**config.mk**
```make
export PLATFORM = ihp-sg13g2
export DESIGN_NAME = count_display_driver
export DESIGN_NICKNAME = d
export VERILOG_FILES = /design/src/rtl/count_display_driver_pkg.sv /design/src/rtl/count_display_driver_bin2bcd_seq.sv /design/src/rtl/count_display_driver.sv
export SDC_FILE = /design/constraint.sdc
export NUM_CORES = 1
export LEC_CHECK = 0
export ABC_AREA = 1
export BUFFER_PORTS_ARGS = -buffer_cell sg13g2_buf_2
export CAP_MARGIN = 0
export CORE_MARGIN = 20
export CORE_UTILIZATION = 45
export DETAILED_ROUTE_END_ITERATION = 16
export HOLD_SLACK_MARGIN = 0.06
export PLACE_DENSITY_LB_ADDON = 0.12
export SYNTH_ARGS = -nofsm -noshare
export SYNTH_HDL_FRONTEND = slang
export SYNTH_SLANG_ARGS = --single-unit
```
**constraint.sdc**
```tcl
create_clock -name clk -period 5.5 [get_ports clk]
set_input_delay 1.1 -clock clk [delete_from_list [all_inputs] [get_ports clk]]
set_output_delay 1.1 -clock clk [all_outputs]
set_load 0.02 [all_outputs]
```
**src/rtl/count_display_driver_pkg.sv**
```systemverilog
// Shared constants for the count display driver: segment patterns,
// conversion FSM states and the anode scan table.
package count_display_driver_pkg;

  localparam logic [6:0] SEG_0     = 7'b1000000;
  localparam logic [6:0] SEG_1     = 7'b1111001;
  localparam logic [6:0] SEG_2     = 7'b0100100;
  localparam logic [6:0] SEG_3     = 7'b0110000;
  localparam logic [6:0] SEG_4     = 7'b0011001;
  localparam logic [6:0] SEG_5     = 7'b0010010;
  localparam logic [6:0] SEG_6     = 7'b0000010;
  localparam logic [6:0] SEG_7     = 7'b1111000;
  localparam logic [6:0] SEG_8     = 7'b0000000;
  localparam logic [6:0] SEG_9     = 7'b0010000;
  localparam logic [6:0] SEG_BLANK = 7'b1111111;

  typedef enum logic [1:0] {
    ST_LOAD   = 2'd0,
    ST_SHIFT  = 2'd1,
    ST_COMMIT = 2'd2,
    ST_IDLE   = 2'd3
  } conv_state_e;

  // Entry [i] drives digit i low; digit 0 is the rightmost
  localparam logic [3:0][3:0] AN_ONEHOT = {4'b0111, 4'b1011, 4'b1101, 4'b1110};

  function automatic logic [6:0] seg_encode(input logic [3:0] nib);
    logic [6:0] s;
    case (nib)
      4'd0:    s = SEG_0;
      4'd1:    s = SEG_1;
      4'd2:    s = SEG_2;
      4'd3:    s = SEG_3;
      4'd4:    s = SEG_4;
      4'd5:    s = SEG_5;
      4'd6:    s = SEG_6;
      4'd7:    s = SEG_7;
      4'd8:    s = SEG_8;
      4'd9:    s = SEG_9;
      default: s = SEG_BLANK;
    endcase
    return s;
  endfunction

endpackage

```
**src/rtl/count_display_driver_bin2bcd_seq.sv**
```systemverilog
// Sequential double-dabble converter: one add-3/shift step per clock,
// result committed to bcd only when a conversion completes.
module bin2bcd_seq
  import count_display_driver_pkg::*;
#(
  parameter int IN_WIDTH = 5
) (
  input  logic                clk,
  input  logic                reset,
  input  logic [IN_WIDTH-1:0] value,
  output logic [15:0]         bcd,
  output logic                busy
);

  localparam int SR_W  = 16 + IN_WIDTH;
  localparam int CNT_W = $clog2(IN_WIDTH + 1);

  conv_state_e         state_q, state_d;
  logic [SR_W-1:0]     sr_q, sr_d;
  logic [SR_W-1:0]     adj_s;
  logic [IN_WIDTH-1:0] value_q, value_d;
  logic [CNT_W-1:0]    cnt_q, cnt_d;
  logic [15:0]         bcd_q, bcd_d;
  logic                busy_q, busy_d;

  // Nibbles of 5 or more become >= 8 after +3, so the shift carries into the next digit
  always_comb begin
    adj_s = sr_q;
    for (int i = 0; i < 4; i++) begin
      if (sr_q[IN_WIDTH+4*i +: 4] >= 4'd5) begin
        adj_s[IN_WIDTH+4*i +: 4] = sr_q[IN_WIDTH+4*i +: 4] + 4'd3;
      end else begin
        adj_s[IN_WIDTH+4*i +: 4] = sr_q[IN_WIDTH+4*i +: 4];
      end
    end
  end

  always_comb begin
    state_d = state_q;
    sr_d    = sr_q;
    value_d = value_q;
    cnt_d   = cnt_q;
    bcd_d   = bcd_q;
    case (state_q)
      ST_LOAD: begin
        sr_d    = {16'h0000, value};
        value_d = value;
        cnt_d   = '0;
        state_d = ST_SHIFT;
      end
      ST_SHIFT: begin
        sr_d  = adj_s << 1;
        cnt_d = cnt_q + CNT_W'(1);
        if (cnt_q == CNT_W'(IN_WIDTH - 1)) begin
          state_d = ST_COMMIT;
        end else begin
          state_d = ST_SHIFT;
        end
      end
      ST_COMMIT: begin
        bcd_d   = sr_q[IN_WIDTH +: 16];
        state_d = ST_IDLE;
      end
      ST_IDLE: begin
        if (value != value_q) begin
          state_d = ST_LOAD;
        end else begin
          state_d = ST_IDLE;
        end
      end
      default: state_d = ST_LOAD;
    endcase
    busy_d = (state_d != ST_IDLE);
  end

  always_ff @(posedge clk or posedge reset) begin
    if (reset) begin
      state_q <= ST_LOAD;
      sr_q    <= '0;
      value_q <= '0;
      cnt_q   <= '0;
      bcd_q   <= 16'h0000;
      busy_q  <= 1'b1;
    end else begin
      state_q <= state_d;
      sr_q    <= sr_d;
      value_q <= value_d;
      cnt_q   <= cnt_d;
      bcd_q   <= bcd_d;
      busy_q  <= busy_d;
    end
  end

  assign bcd  = bcd_q;
  assign busy = busy_q;

endmodule

```
**src/rtl/count_display_driver.sv**
```systemverilog
// Converts a binary count to BCD and scans it onto a 4-digit common-anode,
// active-low seven-segment display with leading-zero blanking.
module count_display_driver
  import count_display_driver_pkg::*;
#(
  parameter int IN_WIDTH    = 5,
  parameter int REFRESH_DIV = 100000
) (
  input  logic                clk,
  input  logic                reset,
  input  logic [IN_WIDTH-1:0] value,
  output logic [3:0]          an,
  output logic [6:0]          seg,
  output logic                dp,
  output logic                busy
);

  localparam int PRE_W = $clog2(REFRESH_DIV);

  logic [15:0]      bcd_s;
  logic [3:0]       blank_s;
  logic [3:0]       nib_s;
  logic [PRE_W-1:0] pre_q, pre_d;
  logic [1:0]       idx_q, idx_d;
  logic [3:0]       an_q, an_d;
  logic [6:0]       seg_q, seg_d;

  bin2bcd_seq #(
    .IN_WIDTH(IN_WIDTH)
  ) u_bin2bcd (
    .clk  (clk),
    .reset(reset),
    .value(value),
    .bcd  (bcd_s),
    .busy (busy)
  );

  // A digit is blank when it and every digit to its left are zero
  always_comb begin
    blank_s[3] = (bcd_s[15:12] == 4'd0);
    blank_s[2] = blank_s[3] && (bcd_s[11:8] == 4'd0);
    blank_s[1] = blank_s[2] && (bcd_s[7:4] == 4'd0);
    blank_s[0] = 1'b0;
  end

  always_comb begin
    if (pre_q == PRE_W'(REFRESH_DIV - 1)) begin
      pre_d = '0;
      idx_d = idx_q + 2'd1;
    end else begin
      pre_d = pre_q + PRE_W'(1);
      idx_d = idx_q;
    end
    nib_s = bcd_s[{idx_q, 2'b00} +: 4];
    an_d  = AN_ONEHOT[idx_q];
    if (blank_s[idx_q]) begin
      seg_d = SEG_BLANK;
    end else begin
      seg_d = seg_encode(nib_s);
    end
  end

  always_ff @(posedge clk or posedge reset) begin
    if (reset) begin
      pre_q <= '0;
      idx_q <= 2'd0;
      an_q  <= 4'b1110;
      seg_q <= SEG_0;
    end else begin
      pre_q <= pre_d;
      idx_q <= idx_d;
      an_q  <= an_d;
      seg_q <= seg_d;
    end
  end

  assign an  = an_q;
  assign seg = seg_q;
  assign dp  = 1'b1;

endmodule

```
==> results.toml, run 1 <==
[outcome]
status = "complete, but fails checks"
violations = "fanout limit"

[power]
p_per_area_mw_per_mm2 = 254
peakVddDrop_v = 0.00673
p_leak_nw = 439

[global_routing]
grt_pass1_wl_um = 15700
grt_max_degree = 17
grtUsageTotal_pct = 5.30
grt_pass1_vias = 2709
antenna_found_initial = 0
gr-total-overflow = 0

[detailed_routing]
drtPass1Iterations = 7
avgViaCountPerCell = 6.13
drt_drc_violations_left = 0
ant_nets = 0
drt-total-wl_um = 9290
num_vias = 2677
routedWlPerCell_um = 21.3
first_iter_violations = 106

[timing]
setup_ws_ps = 3480
rsz0062_at_grt = "no"
period_share_pct = 36.6
drv_slew = 0
max_slew_margin_pct = 89.2
drv_fanout = 1
fin_skew_ps = 3.92
post-route-min-period_ps = 2020
tightestPinTransition_ps = 270
fmax_ghz = 0.496
hold_viol = 0
finalSetupViolations = 0
fin_tns_setup_ps = 0

[logic_synthesis]
yosysSeqAreaShare_pct = 59.9
postSynthAreaPerCell_sq_um = 16.4
syn_area_sq_mm = 0.00638
synthCells = 388
synth-main-ff-cell = "dfrbpq_1"
syn_nets = 395
synth_cell_types = 27
ys_warn_count = 1
synth_top_area_cell = "dfrbpq_1"
ys_seq_elements = 78
synth.area.top_cells = "dfrbpq_1, nand2_1, o21ai_1, inv_1, nor2_1"
post-synth-top-area-fraction_pct = 59.9

[critical_path]
crit_top_cell = "buf_1"
worst_ep_arrival_time_ps = 2170
path_class = "input pin to async pin"
max_stage_delay_ps = 260
cpLargestDelayFamily = "buffers and inverters"
path_cells = "buf_2 -> inv_1 -> buf_1 -> buf_1 -> buf_1 -> buf_1"
cp_data_required_time_ps = 5650
critPathLaunchType = "input pin"
cp_num_buf_inv = 6
crit_slowest_cell = "buf_1"
worstPathMaxFanout = 8
worst_setup_path_end_kind = "async pin"

[floorplan]
taps = 0
core_region_area_sq_mm = 0.0134
dieHeight_um = 159
die_area_sq_mm = 0.0253
dieWidth_um = 159
rows = 30
pin_count = 20
start_util_pct = 47.4

[placed_design]
dp_hpwl_um = 7060
portBuffers = 18
place_worst_setup_slack_ps = 3120
place_congestion = 0.504

[clock_network]
postCtsSetupBuffers = 0
cts_buffer_depth = 2
cts-root-buf = "buf_4"
h-tree-depth = 4
cts_made_buffers = 17
clk_pin_slew_worst_paths_ps = 30
cts_tree = "built"
holdBufCountCts = 0
cts_sinks = 78
clkLatencyLatePin_ps = 330
cts_resized = 0

[final_layout]
finalNetCount = 444
drive_above_1_share_pct = 9.61
diodes = 0
syn_to_final_growth_pct = 10.2
num-fill-cells = 744

[worst_hold_path]
hold_class = "flip-flop to flip-flop"

[flow_run]
maxCapViolCount = 0
## power by group
group / internal (W) / total (W) / switching (W)
registers: 0.00100 / 0.00106 / 0.0000593
clock network: 0.000220 / 0.000360 / 0.000139
logic: 0.000137 / 0.000365 / 0.000228
## registers in the layout, summed over array words and instances, names as in the netlist
| signal | count |
|---|---|
| u_bin2bcd.sr_q | 21 |
| u_bin2bcd.bcd | 16 |
| u_bin2bcd.value_q | 5 |
| an | 4 |
| u_bin2bcd.cnt_q | 3 |
| u_bin2bcd.busy | 1 |
| seg | 7 |
| pre_q | 17 |
| idx_q | 2 |
| u_bin2bcd.state_q | 2 |
## layout by cell type, fill, tap and decap left out, types with 2 or more instances in the layout
master	instances
nor3_1	9
o21ai_1	51
inv_1	61
a221oi_1	2
buf_2	18
a21o_1	6
nand2b_1	2
nor2_1	33
nor3_2	3
and3_1	3
xor2_1	4
nor2b_1	6
a21oi_1	10
a22oi_1	8
dfrbpq_1	78
and2_1	2
nand4_1	4
xnor2_1	4
nand2_2	2
nand3_1	20
buf_8	16
nand2_1	66
nand3b_1	2
buf_1	21
## final timing paths
check	from	end	slack [ps]	cells after the start
setup / recovery	reset	u_bin2bcd.bcd[15]	3480	6
hold / removal	pre_q[0]	pre_q[0]	280	1
setup reg to reg	pre_q[1]	pre_q[16]	3900	9
hold reg to reg	pre_q[0]	pre_q[0]	280	1
max in group clk	u_bin2bcd.busy	busy	3770	2
min in group asynchronous	reset	u_bin2bcd.value_q[4]	1060	2
## Yosys cell counts (2+ instances only)
| cell | n |
|---|---|
| nor3_2 | 3 |
| xnor2_1 | 4 |
| nand2b_1 | 2 |
| o21ai_1 | 51 |
| nand4_1 | 4 |
| and3_1 | 3 |
| nand3_1 | 20 |
| nor3_1 | 9 |
| nor2b_1 | 6 |
| nand2_1 | 66 |
| a22oi_1 | 8 |
| dfrbpq_1 | 78 |
| xor2_1 | 4 |
| and2_1 | 2 |
| nand3b_1 | 2 |
| a221oi_1 | 2 |
| a21oi_1 | 10 |
| nand2_2 | 2 |
| a21o_1 | 6 |
| inv_1 | 59 |
| buf_1 | 9 |
| nor2_1 | 33 |
## cell families after synthesis
family / after synthesis / share of synthesized area, %
xor gates and xnor gates: 8 / 1.82
and+or+nand+nor: 156 / 20.4
AOI/OAI and AO/OA: 77 / 11.7
buffers and inverters: 68 / 6.06
DFF: 78 / 59.9
other: 1 / 0.114
## routing by layer
| metal | vias to the layer above | wire length, um | global-route usage, % |
|---|---|---|---|
| Metal1 | 1418 | - | - |
| Metal2 | 1192 | 4760 | 12.9 |
| Metal3 | 67 | 4270 | 8.73 |
| Metal4 | 0 | 264 | 0 |
| Metal5 | - | 0 | 0 |
## area by class of cell
class                           count  area (sq um)  share of cell area [%]
Clock inverter                      2          10.9                   0.155
Timing Repair Buffer               39           316                    4.49
Clock buffer                       17           392                    5.57
Sequential cell                    78          3820                    54.3
Inverter                           59           321                    4.57
Multi-Input combinational cell    241          2160                    30.8
Tie cell                            1          7.26                   0.103
## worst register-to-register path, delay by kind of cell, from the launching register on
kind,cells,stage delay [ps]
flops,1,200
simple gates,9,1300
## stage by stage
stage	hold WS, ps	cell area [sq um]	utilization (%)	power (W)	std cells
global placement	267	6630	49.3	0.00142	418
CTS	282	7030	52.3	0.00179	437
finish	279	7030	52.3	0.00178	437
detailed placement	273	6630	49.3	0.00143	418
global route	298	7030	52.3	0.00188	437
floorplan	258	6380	-	0.00133	388
Power figures use the tool's default switching activity.
==> run 2, diff against run 1 <==
- clock period: 5.5 -> 2 ns (I/O delays scaled with it)
==> results.toml, run 2 (synthesis results as in run 1) <==
[clock_network]
cts_made_buffers = 17
cts_buffer_depth = 2
clk_pin_slew_worst_paths_ps = 30
cts_resized = 0
cts_tree = "built"
holdBufCountCts = 0
cts_sinks = 78
cts-root-buf = "buf_4"
h-tree-depth = 4
clkLatencyLatePin_ps = 330
postCtsSetupBuffers = 0

[global_routing]
grtUsageTotal_pct = 5.15
grt_pass1_vias = 2771
grt_max_degree = 17
gr-total-overflow = 0
grt_pass1_wl_um = 15300
antenna_found_initial = 0

[placed_design]
dp_hpwl_um = 6760
portBuffers = 18
place_congestion = 0.505

[floorplan]
taps = 0
pin_count = 20
rows = 30
core_region_area_sq_mm = 0.0134
start_util_pct = 47.4
dieHeight_um = 159
die_area_sq_mm = 0.0253
dieWidth_um = 159

[final_layout]
utilization_pct = 52.6
layout_common_cells = "dfrbpq_1, nand2_1, inv_1"
layout.area.seq_sq_mm = 0.00382
drive_above_1_share_pct = 10.2
multi_input_comb_area_sq_mm = 0.00216
layout_commonest_cell = "dfrbpq_1"
finalNetCount = 449
largest_register_ff_count = 21
diodes = 0
largest-register = "u_bin2bcd.sr_q"
num-fill-cells = 757
syn_to_final_growth_pct = 10.9

[critical_path]
worst_ep_arrival_time_ps = 1770
path_cells = "nand2_2 -> nor3_2 -> nand4_1 -> nor3_2 -> nand4_1 -> nor3_2 -> nand2_2 -> nand2b_2 -> nor2b_2"
path_class = "flip-flop to flip-flop"
max_stage_delay_ps = 260
crit_top_cell = "nor3_2"
reg2regPathDepth = 9
crit_slowest_cell = "nand4_1"
worstPathMaxFanout = 4
worst_setup_path_end_kind = "flip-flop"
cp_data_required_time_ps = 2210
rrSetupSlack_ps = 450
critPathLaunchType = "flip-flop"

[detailed_routing]
num_vias = 2624
first_iter_violations = 77
ant_nets = 0
avgViaCountPerCell = 5.94
drt_drc_violations_left = 0
drtPass1Iterations = 4
routedWlPerCell_um = 20.3
drt-total-wl_um = 8980

[power]
peakVddDrop_v = 0.00642
p_leak_nw = 433
p_per_area_mw_per_mm2 = 690

[timing]
drv_fanout = 1
fin_tns_setup_ps = 0
post-route-min-period_ps = 1550
hold_viol = 0
fmax_ghz = 0.645
drv_slew = 0
tightestPinTransition_ps = 248
rsz0062_at_grt = "no"
max_slew_margin_pct = 90.1
period_share_pct = 77.5
finalSetupViolations = 0
fin_skew_ps = 4.09

[worst_hold_path]
hold_class = "input pin to flip-flop"
hold_depth = 3

[outcome]
status = "complete, but fails checks"
violations = "fanout limit"

[flow_run]
maxCapViolCount = 0
==> run 2: changes by cell type in the layout (fill, tap and decap cells not counted) <==
cell,previous run,this run
buf_2,18,21
buf_1,21,23
==> run 2: area by class of cell <==
class | count | area share (%)
Timing Repair Buffer | 44 | 5.05
Inverter | 59 | 4.54
Clock buffer | 17 | 5.54
Sequential cell | 78 | 54.0
Multi-Input combinational cell | 241 | 30.6
Tie cell | 1 | 0.103
Clock inverter | 2 | 0.154
==> run 2: final timing paths <==
check | from | to
worst max-delay path | pre_q[0] | pre_q[16]
worst min-delay path | value[0] | u_bin2bcd.sr_q[0]
worst max register to register | pre_q[0] | pre_q[16]
worst min register to register | pre_q[13] | pre_q[13]
max in group asynchronous | reset | pre_q[15]
min in group asynchronous | reset | u_bin2bcd.sr_q[2]
==> run 2: where the power goes <==
| part | internal, W | switching [W] | total, W |
|---|---|---|---|
| clock | 0.000605 | 0.000385 | 0.000991 |
| combinational | 0.000378 | 0.000608 | 0.000986 |
| sequential | 0.00275 | 0.000155 | 0.00290 |
==> run 2: critical path, delay by kind of cell, from the launching register on <==
family | cells | cell delay (ps)
flip-flops | 1 | 210
AND/OR/NAND/NOR | 9 | 1230
==> run 2: metrics by stage <==
| stage | power (W) | cells | area, sq um | setup slack (ps) | hold slack (ps) |
|---|---|---|---|---|---|
| after CTS | 0.00492 | 442 | 7070 | 437 | 250 |
| after global routing | 0.00515 | 442 | 7070 | 250 | 243 |
| after global placement | 0.00391 | 423 | 6670 | 538 | 270 |
| final | 0.00488 | 442 | 7070 | 449 | 263 |
| after floorplan | 0.00365 | 388 | 6380 | 37.6 | 258 |
| after detailed placement | 0.00392 | 423 | 6670 | 439 | 272 |
==> run 2: layer usage <==
layer | track usage, % | up-vias | wire (um)
Metal3 | 8.89 | 22 | 4280
Metal2 | 12.0 | 1175 | 4600
Metal5 | 0 | - | 0
Metal4 | 0 | 0 | 105
Metal1 | - | 1427 | -
==> run 3, diff against run 2 <==
- ABC_AREA: 1 -> 0
- clock period: 2 -> 1.5 ns (I/O delays scaled with it)
==> results.toml, run 3 <==
[outcome]
status = "complete, but fails checks"
violations = "fanout limit"

[logic_synthesis]
synth.area.top_cells = "dfrbpq_1, mux2_1, o21ai_1, nand2_1, xor2_1"
synthCells = 343
yosys.cell_count.top_type = "dfrbpq_1"
ys_warn_count = 1
synth-main-ff-cell = "dfrbpq_1"
syn_nets = 350
post-synth-top-area-fraction_pct = 58.1
ys_top_cells_by_count = "dfrbpq_1, o21ai_1, nand2_1"
syn_area_sq_mm = 0.00658
synth_top_area_cell = "dfrbpq_1"
ys_seq_elements = 78
yosysSeqAreaShare_pct = 58.1
synth_cell_types = 31
postSynthAreaPerCell_sq_um = 19.2

[clock_network]
postCtsSetupBuffers = 0
clkLatencyLatePin_ps = 330
clk_pin_slew_worst_paths_ps = 30
cts_tree = "built"
cts-root-buf = "buf_4"
h-tree-depth = 4
cts_resized = 0
cts_made_buffers = 17
holdBufCountCts = 0
cts_buffer_depth = 2
cts_sinks = 78

[global_routing]
gr-total-overflow = 0
grt_pass1_wl_um = 15500
grtUsageTotal_pct = 5.16
grt_pass1_vias = 2610
grt_max_degree = 17
antenna_found_initial = 0

[critical_path]
path_cells = "and3_2 -> nand3_1 -> nor4_2 -> nor2_1 -> mux2_1"
crit_slowest_cell = "nor4_2"
cp_data_required_time_ps = 1710
max_stage_delay_ps = 350
cp_num_buf_inv = 0
worstPathMaxFanout = 7
worst_setup_path_end_kind = "flip-flop"
worst_ep_arrival_time_ps = 1420
cpLargestDelayFamily = "simple AND/OR/NAND/NOR gates"
critPathLaunchType = "flip-flop"
path_class = "flip-flop to flip-flop"

[timing]
max_slew_margin_pct = 86.1
drv_slew = 0
fmax_ghz = 0.826
drv_fanout = 1
period_share_pct = 80.7
rsz0062_at_grt = "no"
tightestPinTransition_ps = 349
hold_viol = 0
finalSetupViolations = 0
post-route-min-period_ps = 1210
fin_tns_setup_ps = 0
setup_ws_ps = 289
fin_skew_ps = 5.21

[final_layout]
syn_to_final_growth_pct = 10.2
finalNetCount = 402
drive_above_1_share_pct = 10.6
layout.area.seq_sq_mm = 0.00382
largest-register = "u_bin2bcd.sr_q"
largest_register_ff_count = 21
utilization_pct = 51.3
diodes = 0
layout_commonest_cell = "dfrbpq_1"
multi_input_comb_area_sq_mm = 0.00252
num-fill-cells = 789
layout_common_cells = "dfrbpq_1, o21ai_1, nand2_1"

[floorplan]
rows = 31
core_region_area_sq_mm = 0.0141
dieWidth_um = 161
pin_count = 20
taps = 0
dieHeight_um = 161
die_area_sq_mm = 0.0259
start_util_pct = 46.6

[power]
finalPower_w = 0.00665
p_per_area_mw_per_mm2 = 917
peakVddDrop_v = 0.0128
p_leak_nw = 468

[detailed_routing]
drt-total-wl_um = 9110
num_vias = 2426
routedWlPerCell_um = 23.1
ant_nets = 0
drtPass1Iterations = 4
drt_drc_violations_left = 0
first_iter_violations = 97
avgViaCountPerCell = 6.14

[flow_run]
maxCapViolCount = 0

[worst_hold_path]
hold_class = "input pin to flip-flop"

[placed_design]
place_worst_setup_slack_ps = 271
portBuffers = 18
dp_hpwl_um = 6580
place_congestion = 0.473
[run 3: changes by cell type in the layout (fill, tap and decap cells not counted), moves of 9 or more]
cell     delta
nand3_1    -11
xor2_1     +10
nand2_1    -36
and2_1      +9
mux2_1     +22
inv_1      -37
o21ai_1    -19
[run 3: worst register-to-register path: stages (launching register included)]
cell and delay [ps]:
dfrbpq_1 210, and3_2 180, nand3_1 150, nor4_2 350, nor2_1 90, mux2_1 120
[run 3: metal layers]
metal	routed length (um)	vias up	GRT usage, %
Metal2	4910	1077	12.7
Metal4	70	0	0
Metal1	-	1338	-
Metal5	0	-	0
Metal3	4130	11	8.45
[run 3: stage by stage]
stage / hold WS [ps] / area (sq um) / cells
after global placement: 270 / 6840 / 376
after detailed placement: 278 / 6840 / 376
after global routing: 153 / 7250 / 395
after floorplan: 257 / 6580 / 343
after CTS: 167 / 7250 / 395
final: 171 / 7250 / 395
[run 3: report_power, final]
group	switching (W)	internal [W]
clock	0.000522	0.000806
combinational	0.000682	0.000671
sequential	0.000326	0.00364
[run 3: worst paths after layout]
kind	start	depth (start not counted)	slack (ps)	to
setup reg to reg	pre_q[0]	5	290	pre_q[16]
setup / recovery	pre_q[0]	5	290	pre_q[16]
min in group asynchronous	reset	2	210	u_bin2bcd.busy
max in group asynchronous	reset	4	830	pre_q[16]
hold / removal	value[0]	3	170	u_bin2bcd.sr_q[0]
hold reg to reg	pre_q[0]	1	290	pre_q[0]
[run 3: kinds of logic after synthesis]
group	Yosys count	share of synthesized area, %
other cells	1	0.110
simple gates	120	16.1
buf+inv	35	3.39
mux	26	8.39
flops	78	58.1
xor+xnor	25	5.52
compound gates	58	8.41
[run 3: final cells by class]
class | count | area share [%]
inverters | 23 | 1.75
tie cells | 1 | 0.100
clock buffers | 17 | 5.41
flip-flops and latches | 78 | 52.7
repair buffers | 45 | 5.03
multi-input cells | 229 | 34.8
clock inverters | 2 | 0.150
